===== config.mk =====
export PLATFORM = asap7
export DESIGN_NAME = ov5640_sccb_init_seq
export DESIGN_NICKNAME = d
export VERILOG_FILES = /design/src/rtl/ov5640_init_pkg.sv /design/src/rtl/ov5640_ms_timer.sv /design/src/rtl/ov5640_sccb_init_seq.sv
export SDC_FILE = /design/constraint.sdc
export NUM_CORES = 1
export LEC_CHECK = 0
export ABC_AREA = 1
export BUFFER_PORTS_ARGS = -buffer_cell BUFx3_ASAP7_75t_R
export CELL_PAD_IN_SITES_DETAIL_PLACEMENT = 2
export CELL_PAD_IN_SITES_GLOBAL_PLACEMENT = 2
export CORE_MARGIN = 1
export CORE_UTILIZATION = 25
export CORNER = BC
export CTS_CLUSTER_SIZE = 10
export DETAILED_ROUTE_END_ITERATION = 8
export PLACE_DENSITY = 0.62
export SYNTH_ARGS = -nofsm -noshare
export SYNTH_HDL_FRONTEND = slang
export SYNTH_SLANG_ARGS = --single-unit

===== constraint.sdc =====
# times in ps, capacitances in fF
create_clock -name clk_50M -period 575 [get_ports clk_50M]
set_clock_uncertainty 10 [all_clocks]
set_input_delay 0 -clock clk_50M [delete_from_list [all_inputs] [get_ports clk_50M]]
set_output_delay 0 -clock clk_50M [all_outputs]
set_load 1 [all_outputs]

===== src/rtl/ov5640_init_pkg.sv =====
// Shared types and constants for the OV5640 SCCB register-table sequencer.
// Holds the state encoding, ROM entry layout and a counter-width helper.
package ov5640_init_pkg;

    typedef enum logic [3:0] {
        StIdle,
        StFetch,
        StLatch,
        StIssue,
        StWaitDone,
        StDelay,
        StNext,
        StDone,
        StErr
    } init_state_e;

    // Register address that marks a delay pseudo-command when delays are enabled
    localparam logic [15:0] DELAY_CMD_ADDR = 16'hFFFF;

    // ROM entry layout: {reg_addr[15:0], reg_data[7:0]}
    localparam int unsigned ENTRY_ADDR_MSB = 23;
    localparam int unsigned ENTRY_ADDR_LSB = 8;
    localparam int unsigned ENTRY_DATA_MSB = 7;
    localparam int unsigned ENTRY_DATA_LSB = 0;

    // Bits needed to hold values 0..max_val, never less than one
    function automatic int unsigned cnt_width(input int unsigned max_val);
        return (max_val < 2) ? 1 : $clog2(max_val + 1);
    endfunction

endpackage


===== src/rtl/ov5640_ms_timer.sv =====
// Loadable millisecond down-counter: start loads ms_count, busy stays high for
// exactly ms_count * TICKS_PER_MS cycles; clear abandons a running delay.
module ov5640_ms_timer
    import ov5640_init_pkg::*;
#(
    parameter int unsigned TICKS_PER_MS = 50000
) (
    input  logic       clk_50M,
    input  logic       reset,
    input  logic       clear,
    input  logic       start,
    input  logic [7:0] ms_count,
    output logic       busy
);

    localparam int unsigned PRESC_W = cnt_width(TICKS_PER_MS - 1);
    localparam logic [PRESC_W-1:0] PRESC_MAX = PRESC_W'(TICKS_PER_MS - 1);

    logic [PRESC_W-1:0] presc;
    logic [7:0]         ms_left;

    always_ff @(posedge clk_50M or posedge reset) begin
        if (reset) begin
            presc   <= '0;
            ms_left <= '0;
            busy    <= 1'b0;
        end else if (clear) begin
            presc   <= '0;
            ms_left <= '0;
            busy    <= 1'b0;
        end else if (start && ms_count != 8'd0) begin
            presc   <= PRESC_MAX;
            ms_left <= ms_count;
            busy    <= 1'b1;
        end else if (busy) begin
            if (presc == '0) begin
                presc   <= PRESC_MAX;
                ms_left <= ms_left - 8'd1;
                if (ms_left == 8'd1) begin
                    busy <= 1'b0;
                end
            end else begin
                presc <= presc - 1'b1;
            end
        end
    end

endmodule


===== src/rtl/ov5640_sccb_init_seq.sv =====
// Walks the OV5640 register ROM after power-on and issues one SCCB write per entry.
// Define OV5640_INIT_DELAY_CMD_EN to treat 16'hFFFF entries as millisecond delays.
module ov5640_sccb_init_seq
    import ov5640_init_pkg::*;
#(
    parameter int unsigned REG_NUM     = 252,
    parameter int unsigned IDX_W       = 8,
    parameter int unsigned CLK_FREQ_HZ = 50000000,
    parameter int unsigned MAX_RETRY   = 3
) (
    input  logic             clk_50M,
    input  logic             reset,
    input  logic             initial_en,
    output logic [IDX_W-1:0] rom_addr,
    input  logic [23:0]      rom_data,
    output logic             sccb_req,
    input  logic             sccb_ack,
    output logic [15:0]      sccb_addr,
    output logic [7:0]       sccb_data,
    input  logic             sccb_done,
    input  logic             sccb_nack,
    output logic [IDX_W-1:0] reg_index,
    output logic             init_done,
    output logic             init_err
);

    localparam int unsigned        RETRY_W     = cnt_width(MAX_RETRY);
    localparam logic [IDX_W-1:0]   LAST_IDX    = IDX_W'(REG_NUM - 1);
    localparam logic [RETRY_W-1:0] RETRY_LIMIT = RETRY_W'(MAX_RETRY);

    if ((2 ** IDX_W) < REG_NUM || CLK_FREQ_HZ < 1000) begin : g_param_check
        $error("ov5640_sccb_init_seq: IDX_W too small for REG_NUM or CLK_FREQ_HZ below 1 kHz");
    end

    init_state_e        state;
    logic               initial_en_q;
    logic [IDX_W-1:0]   idx;
    logic [RETRY_W-1:0] retry;
    logic               start;
    logic               abort;
    logic               can_retry;
    logic [15:0]        entry_addr;
    logic [7:0]         entry_data;

    assign entry_addr = rom_data[ENTRY_ADDR_MSB:ENTRY_ADDR_LSB];
    assign entry_data = rom_data[ENTRY_DATA_MSB:ENTRY_DATA_LSB];
    assign start      = initial_en & ~initial_en_q;
    assign abort      = ~initial_en & (state != StIdle);
    assign can_retry  = retry < RETRY_LIMIT;
    assign reg_index  = idx;

`ifdef OV5640_INIT_DELAY_CMD_EN
    logic is_delay;
    logic timer_start;
    logic timer_busy;

    assign is_delay    = entry_addr == DELAY_CMD_ADDR;
    assign timer_start = (state == StLatch) & is_delay & ~abort;

    ov5640_ms_timer #(
        .TICKS_PER_MS (CLK_FREQ_HZ / 1000)
    ) u_ms_timer (
        .clk_50M  (clk_50M),
        .reset    (reset),
        .clear    (abort),
        .start    (timer_start),
        .ms_count (entry_data),
        .busy     (timer_busy)
    );
`endif

    always_ff @(posedge clk_50M or posedge reset) begin
        if (reset) begin
            state        <= StIdle;
            // A level already high out of reset is not a start; a 0->1 edge must be seen
            initial_en_q <= 1'b1;
            idx          <= '0;
            retry        <= '0;
            rom_addr     <= '0;
            sccb_req     <= 1'b0;
            sccb_addr    <= '0;
            sccb_data    <= '0;
            init_done    <= 1'b0;
            init_err     <= 1'b0;
        end else begin
            initial_en_q <= initial_en;
            if (abort) begin
                state     <= StIdle;
                sccb_req  <= 1'b0;
                init_done <= 1'b0;
                init_err  <= 1'b0;
            end else begin
                unique case (state)
                    StIdle: begin
                        rom_addr <= '0;
                        idx      <= '0;
                        retry    <= '0;
                        sccb_req <= 1'b0;
                        if (start) begin
                            state <= StFetch;
                        end
                    end
                    StFetch: begin
                        rom_addr <= idx;
                        state    <= StLatch;
                    end
                    StLatch: begin
`ifdef OV5640_INIT_DELAY_CMD_EN
                        if (is_delay) begin
                            state <= (entry_data == 8'd0) ? StNext : StDelay;
                        end else
`endif
                        begin
                            sccb_addr <= entry_addr;
                            sccb_data <= entry_data;
                            sccb_req  <= 1'b1;
                            state     <= StIssue;
                        end
                    end
                    StIssue: begin
                        // ack and done together behave as ack followed by done
                        if (sccb_ack) begin
                            if (!sccb_done) begin
                                sccb_req <= 1'b0;
                                state    <= StWaitDone;
                            end else if (!sccb_nack) begin
                                sccb_req <= 1'b0;
                                state    <= StNext;
                            end else if (can_retry) begin
                                retry <= retry + 1'b1;
                            end else begin
                                sccb_req <= 1'b0;
                                init_err <= 1'b1;
                                state    <= StErr;
                            end
                        end
                    end
                    StWaitDone: begin
                        if (sccb_done) begin
                            if (!sccb_nack) begin
                                state <= StNext;
                            end else if (can_retry) begin
                                retry    <= retry + 1'b1;
                                sccb_req <= 1'b1;
                                state    <= StIssue;
                            end else begin
                                init_err <= 1'b1;
                                state    <= StErr;
                            end
                        end
                    end
`ifdef OV5640_INIT_DELAY_CMD_EN
                    StDelay: begin
                        if (!timer_busy) begin
                            state <= StNext;
                        end
                    end
`endif
                    StNext: begin
                        retry <= '0;
                        if (idx == LAST_IDX) begin
                            init_done <= 1'b1;
                            state     <= StDone;
                        end else begin
                            idx      <= idx + 1'b1;
                            rom_addr <= idx + 1'b1;
                            state    <= StFetch;
                        end
                    end
                    StDone, StErr: begin
                    end
                    default: state <= StIdle;
                endcase
            end
        end
    end

endmodule


==> results_dict.tcl, run 1 <==
set metrics [dict create \
    seq_area_um2 18.95 \
    num_vias 3608 \
    n_antenna_cell 0 \
    wl_per_cell_um 1.672 \
    slew-limit-headroom 0.4935 \
    tritoncts "built" \
    grt_pass1_vias 3950 \
    overflow 0 \
    mostFrequentLayoutCells "BUFx2 (112), BUFx3 (74), INVx1 (66)" \
    p_leak_nw 34.71 \
    ys_seq_area_frac 0.4219 \
    yosys.area.top_type "DFFASRHQNx1" \
    syn_avg_cell_area_um2 0.1317 \
    num-fill-cells 1128 \
    critical_path_required_ps 598 \
    grt_pass1_wl_um 1852 \
    final_common_cell "BUFx2" \
    dp_slack_ps 297.3 \
    grt_max_degree 49 \
    rsz0062_at_grt "false" \
    dpl-instance-area_um2 55.00 \
    ys_seq_elements 50 \
    fmax_mhz 3571 \
    hold_ws_ps 2.443 \
    insertion_delay_ps 45 \
    track_usage 0.05999 \
    synth.area.top_cells "DFFASRHQNx1 (42%), NAND2x1 (12%), OA21x2 (6.8%)" \
    tns_ps 0 \
    num_rows 49 \
    final_cell_area_um2 64.24 \
    slew_violations 0 \
    setup_ws_ps 294.9 \
    hold_path.class "input pin to flop" \
    yosys.cell_types.count 25 \
    crit_fanout 16 \
    io_buffers 72 \
    die_h_um 15.40 \
    fp.dieW_um 15.40 \
    gp_congestion 0.5360 \
    postCtsSetupRepairBufs 0 \
    end_kind "flop" \
    postCtsHoldBufs 112 \
    arrival_ps 303 \
    drc 0 \
    cts_buffers 5 \
    netlist.area_leader.share 0.4219 \
    io_pins 73 \
    dpl.hpwl_um 791.2 \
    m4_length_um 33 \
    ant_nets 0 \
    clk_pin_slew_ps 23 \
    hold_viol_final 0 \
    start_util 0.2546 \
    place_inst 551 \
    drt-total-wl_um 1122 \
    worst_pin_slew_ps 162.1 \
    p_per_area_nw_per_um2 10970 \
    status "finished clean" \
    clk_path_buf_depth 2 \
    nets 602 \
    netlist_instances 341 \
    clockRootBuffer "BUFx4" \
    layout-drive-gt1-share 0.4380 \
    cts-resized-gates 0 \
    htreeDepth 2 \
    first_pass_iters 3 \
    area_growth_pct 43.01 \
    highest_layer "M5" \
    max_cap_violations 0 \
    netlist_area_um2 44.92 \
    m2Wirelength_um 435 \
    yosysWarnings 1 \
    drtIter0Drc 42 \
    period_share 0.4871 \
    final_cells 671 \
    numClockSinks 50 \
    multi_input_area_um2 21.33 \
    wl_m3_um 608 \
    worstSetupPathType "flop to flop" \
    die-area_um2 237.3 \
    period_needed_ps 280.1 \
    coreArea_um2 176.5 \
    via_per_inst 5.377 \
    peakVddDrop_v 0.002250 \
    cp-start-kind "flop" \
    setup_viol 0 \
]
[kinds of logic (layout without fill, tap and decap cells)]
group | count (synthesis) | count (layout) | share of synthesized area
AOI/OAI and AO/OA | 80 | 80 | 0.1915
buffers and inverters | 81 | 264 | 0.1022
DFF | 50 | 50 | 0.4219
other | 1 | 50 | 0.0009737
and+or+nand+nor | 129 | 129 | 0.2833
[final cells by class]
cell class,instances,share of cell area
Clock inverter,2,0.006128
Tie cell,50,0.03404
Inverter,70,0.04970
Tap cell,98,0.04448
Sequential cell,50,0.2951
Timing Repair Buffer,186,0.2279
Clock buffer,6,0.01067
Multi-Input combinational cell,209,0.3320
[metrics by stage]
stage / total power [mW] / utilization
floorplan: 0.5173 / -
detailed placement: 0.5816 / 0.3117
global placement: 0.5780 / 0.3117
finish: 0.7046 / 0.3640
CTS: 0.7106 / 0.3640
global route: 0.7369 / 0.3640
[where the power goes]
| group | switching, mW | total (mW) | internal [mW] |
|---|---|---|---|
| clock | 0.0484 | 0.0800 | 0.0316 |
| sequential | 0.0378 | 0.211 | 0.173 |
| combinational | 0.216 | 0.414 | 0.198 |
| total | 0.302 | 0.705 | 0.402 |
[state kept, by name, summed over array words and instances (netlist names)]
register / cells
sccb_addr: 16
reg_index: 8
rom_addr: 8
sccb_data: 8
state: 4
retry: 2
init_done: 1
init_err: 1
initial_en_q: 1
sccb_req: 1
[final timing paths]
kind | start | end | slack (ps) | cells past startpoint
worst max-delay path | state[3] | rom_addr[4] | 295 | 7
worst min-delay path | rom_data[16] | sccb_addr[8] | 2 | 6
worst max register to register | state[3] | rom_addr[4] | 295 | 7
worst min register to register | rom_addr[5] | rom_addr[5] | 30 | 1
max in group asynchronous | reset | initial_en_q | 447 | 5
min in group asynchronous | reset | sccb_data[7] | 4 | 4
[synth_stat cells]
library cell	number
BUFx12f	2
BUFx2	6
OAI22x1	1
OA21x2	30
AND3x4	1
TIEHIx1	1
OR4x1	4
INVx6	1
AND3x1	6
INVx1	66
AND4x1	1
OAI21x1	26
BUFx6f	3
AO21x1	13
AOI22x1	2
INVx3	1
AND2x2	8
NAND2x2	13
DFFASRHQNx1	50
NAND3x1	6
NOR2x2	1
NOR2x1	29
AOI21x1	8
INVx2	2
NAND2x1	60
[worst max-delay path: stages, from the launching register on]
cell and delay [ps]:
DFFASRHQNx1 67, NAND2x2 19, OAI21x1 52, INVx6 17
AOI21x1 24, NAND2x2 33, AND2x2 29, NOR2x1 7
[routing by layer]
metal,GRT usage,vias to the layer above
M3,0.1345,94
M6,0,0
M1,-,1458
M4,0.01402,55
M2,0.1205,2001
M5,0.02016,0
M7,0,-
No activity file was read; power rests on OpenSTA's default activity.
==> run 2: changes to the inputs <==
- ABC_AREA: 1 -> 0
- PLACE_DENSITY: 0.62 -> 0.65
- clock period: 575 -> 230 ps (I/O delays scaled with it)
==> results_dict.tcl, run 2 <==
set metrics [dict create \
    slew-limit-headroom 0.7132 \
    synth.area.top_cells "DFFASRHQNx1 (46%), OA21x2 (8.5%), NAND2x1 (7.9%)" \
    nets 585 \
    period_needed_ps 227.2 \
    io_pins 73 \
    end_kind "flop" \
    yosysWarnings 1 \
    tns_ps 0 \
    start_util 0.2523 \
    num_rows 47 \
    worstSetupPathType "flop to flop" \
    crit_fanout 28 \
    max_cap_violations 0 \
    grt_pass1_vias 3721 \
    multi_input_area_um2 18.08 \
    num_vias 3613 \
    yosys.area.top_type "DFFASRHQNx1" \
    final_cells 650 \
    worst_pin_slew_ps 91.77 \
    yosysMostFrequentCell "INVx1" \
    arrival_ps 249 \
    num-fill-cells 1041 \
    hold_viol_final 0 \
    ys_seq_elements 50 \
    ant_nets 0 \
    netlist.area_leader.share 0.4646 \
    drc 0 \
    largest_reg_flops 16 \
    clk_pin_slew_ps 22 \
    period_share 0.9879 \
    cts_buffers 5 \
    place_inst 523 \
    hold_path.class "input pin to flop" \
    drt-total-wl_um 1232 \
    clockRootBuffer "BUFx4" \
    drtIter0Drc 50 \
    first_pass_iters 4 \
    layout-drive-gt1-share 0.5144 \
    tritoncts "built" \
    grt_max_degree 50 \
    critical_path_required_ps 252 \
    htreeDepth 2 \
    p_per_area_nw_per_um2 30670 \
    mostFrequentLayoutCells "BUFx2 (113), BUFx3 (95), INVx1 (52)" \
    slew_violations 0 \
    fmax_mhz 4401 \
    die_h_um 14.77 \
    status "finished clean" \
    gp_congestion 0.5281 \
    via_per_inst 5.558 \
    syn_avg_cell_area_um2 0.1360 \
    hold_ws_ps 4.660 \
    largest_register "sccb_addr" \
    overflow 0 \
    track_usage 0.06918 \
    numClockSinks 50 \
    n_antenna_cell 0 \
    grt_pass1_wl_um 1914 \
    power_mw 1.928 \
    coreArea_um2 161.7 \
    setup_viol 0 \
    die-area_um2 218.3 \
    peakVddDrop_v 0.004101 \
    synth_flop_cell "DFFASRHQNx1" \
    area_growth_pct 54.07 \
    seq_area_um2 18.95 \
    synthArstFlopShare 1.000 \
    ys_seq_area_frac 0.4646 \
    io_buffers 72 \
    ys_top_cells_by_count "INVx1 (52), DFFASRHQNx1 (50), NAND2x1 (37), OA21x2 (34), AO21x1 (21)" \
    dpl.hpwl_um 766.8 \
    netlist_area_um2 40.80 \
    cp-start-kind "flop" \
    fp.dieW_um 14.77 \
    netlist_instances 300 \
    final_common_cell "BUFx2" \
    p_leak_nw 35.35 \
    wl_per_cell_um 1.895 \
    insertion_delay_ps 45 \
    clk_path_buf_depth 2 \
    yosys.cell_types.count 31 \
]
[run 2: area by class of cell]
| class | instances | area share |
|---|---|---|
| Inverter | 53 | 0.03711 |
| Multi-Input combinational cell | 180 | 0.2876 |
| Timing Repair Buffer | 215 | 0.2800 |
| Tie cell | 50 | 0.03479 |
| Clock buffer | 7 | 0.01369 |
| Tap cell | 94 | 0.04361 |
| Clock inverter | 1 | 0.001624 |
| Sequential cell | 50 | 0.3016 |
[run 2: cells by family (layout without fill, tap and decap cells)]
family          count (synthesis)  in the layout  share of synthesized area
buf+inv                        69            276                    0.09221
other cells                     1             50                   0.001072
simple gates                   90             90                     0.2062
xor+xnor                        2              2                   0.007863
compound gates                 88             88                     0.2280
flops                          50             50                     0.4646
[run 2: stage by stage]
step / util / setup WS [ps] / cell area, um^2
4_1_cts: 0.3821 / 0.7277 / 61.79
2_1_floorplan: - / 10.04 / 42.94
3_5_place_dp: 0.3274 / 3.116 / 52.94
3_3_place_gp: 0.3274 / 6.090 / 52.94
6_report: 0.3887 / 2.794 / 62.85
5_1_grt: 0.3887 / -0.6224 / 62.85
[run 2: worst max-delay path, stage by stage, from the launching register on]
cell,delay [ps]
DFFASRHQNx1,59
BUFx6f,22
OR3x1,26
OR2x2,22
BUFx10,21
NAND2x1,14
OA21x2,17
BUFx2,13
[run 2: final timing paths]
check                       startpoint             to  cells after the start  slack [ps]
setup / recovery              state[1]  sccb_addr[15]                      7           3
hold / removal             rom_data[8]   sccb_addr[0]                      6           5
setup reg to reg              state[1]  sccb_addr[15]                      7           3
hold reg to reg            rom_addr[1]    rom_addr[1]                      1          29
max in group asynchronous        reset   initial_en_q                      7         156
min in group asynchronous        reset   sccb_addr[0]                      7           8
[run 2: what timing repair did]
item	CTS	global route
hold endpoints to repair	83	5
hold buffers	107	5
setup buffers	1	5
gates resized for setup	0	7
gates cloned	0	1
endpoints found under the setup margin	4	30
[run 2: layer usage]
metal / vias to the layer above / routed length [um] / share of wire / track usage
M7: - / 0 / 0 / 0
M6: 0 / 0 / 0 / 0
M5: 0 / 45 / 0.037 / 0.02075
M4: 39 / 59 / 0.048 / 0.01329
M3: 126 / 636 / 0.52 / 0.1518
M2: 2005 / 490 / 0.40 / 0.1484
M1: 1443 / - / - / -
[run 2: power by group]
group | internal, mW | switching, mW | total (mW)
clock network | 0.0952 | 0.110 | 0.205
registers | 0.485 | 0.103 | 0.588
logic | 0.636 | 0.499 | 1.14
==> run 3: changes to the inputs <==
--- a/config.mk
+++ b/config.mk
@@ -17,2 +17,3 @@
 export PLACE_DENSITY = 0.65
+export REMOVE_ABC_BUFFERS = 1
 export SYNTH_ARGS = -nofsm -noshare
--- a/constraint.sdc
+++ b/constraint.sdc
@@ -5,2 +5,2 @@
 set_output_delay 0 -clock clk_50M [all_outputs]
-set_load 1 [all_outputs]
+set_load 10 [all_outputs]
==> results_dict.tcl, run 3 (synthesis results as in run 2) <==
set metrics [dict create \
    status "finished clean" \
    clk_path_buf_depth 2 \
    slew-limit-headroom 0.7779 \
    arrival_ps 248 \
    start_util 0.2523 \
    p_int_mw 1.220 \
    worst_r2r_startpoint "state[2]" \
    track_usage 0.07115 \
    cp-startpoint "state[2]" \
    seqPwrFrac 0.257 \
    setup_viol 0 \
    hp-start "sccb_done" \
    hold_path.class "input pin to flop" \
    io_buffers 72 \
    cp-start-kind "flop" \
    crit_fanout 35 \
    num_rows 47 \
    fmax_mhz 4429 \
    largest_register "sccb_addr" \
    cp_slowest_cell "DFFASRHQNx1" \
    peakVddDrop_v 0.007182 \
    grt_pass1_vias 3742 \
    critical_path_required_ps 252 \
    nets 580 \
    ant_nets 0 \
    cp_top_family "simple AND/OR/NAND/NOR gates" \
    clockRootBuffer "BUFx4" \
    dpl-instance-area_um2 52.85 \
    insertion_delay_ps 45 \
    numClockSinks 50 \
    drt-total-wl_um 1290 \
    end_kind "flop" \
    path_buf_inv 2 \
    clk_pin_slew_ps 21 \
    die_h_um 14.77 \
    first_pass_iters 3 \
    max_cap_violations 0 \
    drc 0 \
    drtIter0Drc 92 \
    max_stage_delay_ps 58 \
    num_vias 3702 \
    worst_pin_slew_ps 71.07 \
    via_per_inst 5.740 \
    grt_pass1_wl_um 1960 \
    gp_congestion 0.5418 \
    area_growth_pct 52.93 \
    dpl.hpwl_um 786 \
    seq_area_um2 18.95 \
    p_per_area_nw_per_um2 36780 \
    switching_share 0.4681 \
    path_cells "NAND2x1 > OR3x1 > OR2x2 > BUFx6f > NAND2x1 > OA21x2 > BUFx2" \
    power_mw 2.294 \
    cts_buffers 5 \
    wl_per_cell_um 2.000 \
    power_switching_mw 1.074 \
    fp.dieW_um 14.77 \
    slew_violations 0 \
    clockPowerShare 0.084 \
    setup_ws_ps 4.205 \
    period_share 0.9817 \
    p_leak_nw 34.57 \
    hold_viol_final 0 \
    io_pins 73 \
    crit_top_cell "NAND2x1" \
    final_cell_area_um2 62.39 \
    overflow 0 \
    multi_input_area_um2 18.06 \
    dp_slack_ps -1.432 \
    period_needed_ps 225.8 \
    num-fill-cells 1041 \
    pwr-share-comb 0.659 \
    worstSetupPathType "flop to flop" \
    rsz0062_at_grt "true" \
    n_antenna_cell 0 \
    die-area_um2 218.3 \
    final_common_cell "BUFx2" \
    tritoncts "built" \
    coreArea_um2 161.7 \
    layout-drive-gt1-share 0.5082 \
    grt_max_degree 41 \
    largest_reg_flops 16 \
    htreeDepth 2 \
    mostFrequentLayoutCells "BUFx2 (112), BUFx3 (93), INVx1 (52)" \
]
[run 3: metrics by stage]
stage | util | TNS [ps] | instances | hold slack, ps
detailed placement | 0.3268 | -1.432 | 522 | -3.318
global placement | 0.3268 | 0 | 522 | -3.025
floorplan | - | -578.0 | 333 | -19.97
CTS | 0.3818 | 0 | 637 | -7.760
finish | 0.3858 | 0 | 645 | 2.809
global route | 0.3858 | -20.11 | 645 | 3.691
[run 3: area by class of cell]
| type | instances | area share |
|---|---|---|
| flip-flops and latches | 50 | 0.3038 |
| multi-input cells | 180 | 0.2896 |
| repair buffers | 210 | 0.2730 |
| well taps | 94 | 0.04394 |
| inverters | 53 | 0.03739 |
| tie cells | 50 | 0.03505 |
| clock buffers | 6 | 0.01098 |
| clock inverters | 2 | 0.006310 |
[run 3: per-layer routing]
metal  track usage  wire length [um]
M2          0.1606               528
M3          0.1518               645
M4         0.01753                84
M5         0.01422                32
M6               0                 0
M7               0                 0
[run 3: repair_timing]
action / in CTS / in global routing
endpoints found under the setup margin: 2 / 24
resized for setup: 1 / 1
hold endpoints to repair: 43 / 5
setup buffers: 0 / 3
hold buffers: 107 / 5
[run 3: final timing paths]
check	slack, ps	depth (start not counted)	end
min in group asynchronous	5	6	sccb_addr[9]
max reg2reg	4	7	sccb_addr[15]
max in group asynchronous	177	6	initial_en_q
min	3	6	sccb_req
max	4	7	sccb_addr[15]
min reg2reg	29	1	init_done
[run 3: power by group through the flow]
stage	registers [mW]	clock network (mW)	logic, mW
finish	0.590	0.192	1.51
CTS	0.589	0.199	1.48
floorplan	0.619	0	0.993
global placement	0.596	0	1.35
global route	0.600	0.208	1.57
detailed placement	0.599	0	1.36
[run 3: tightest hold or removal path, stage by stage]
cell and delay (ps):
BUFx2 10, BUFx3 14, AOI221x1 16, NOR2x1 11
OAI21x1 6, AO21x1 14
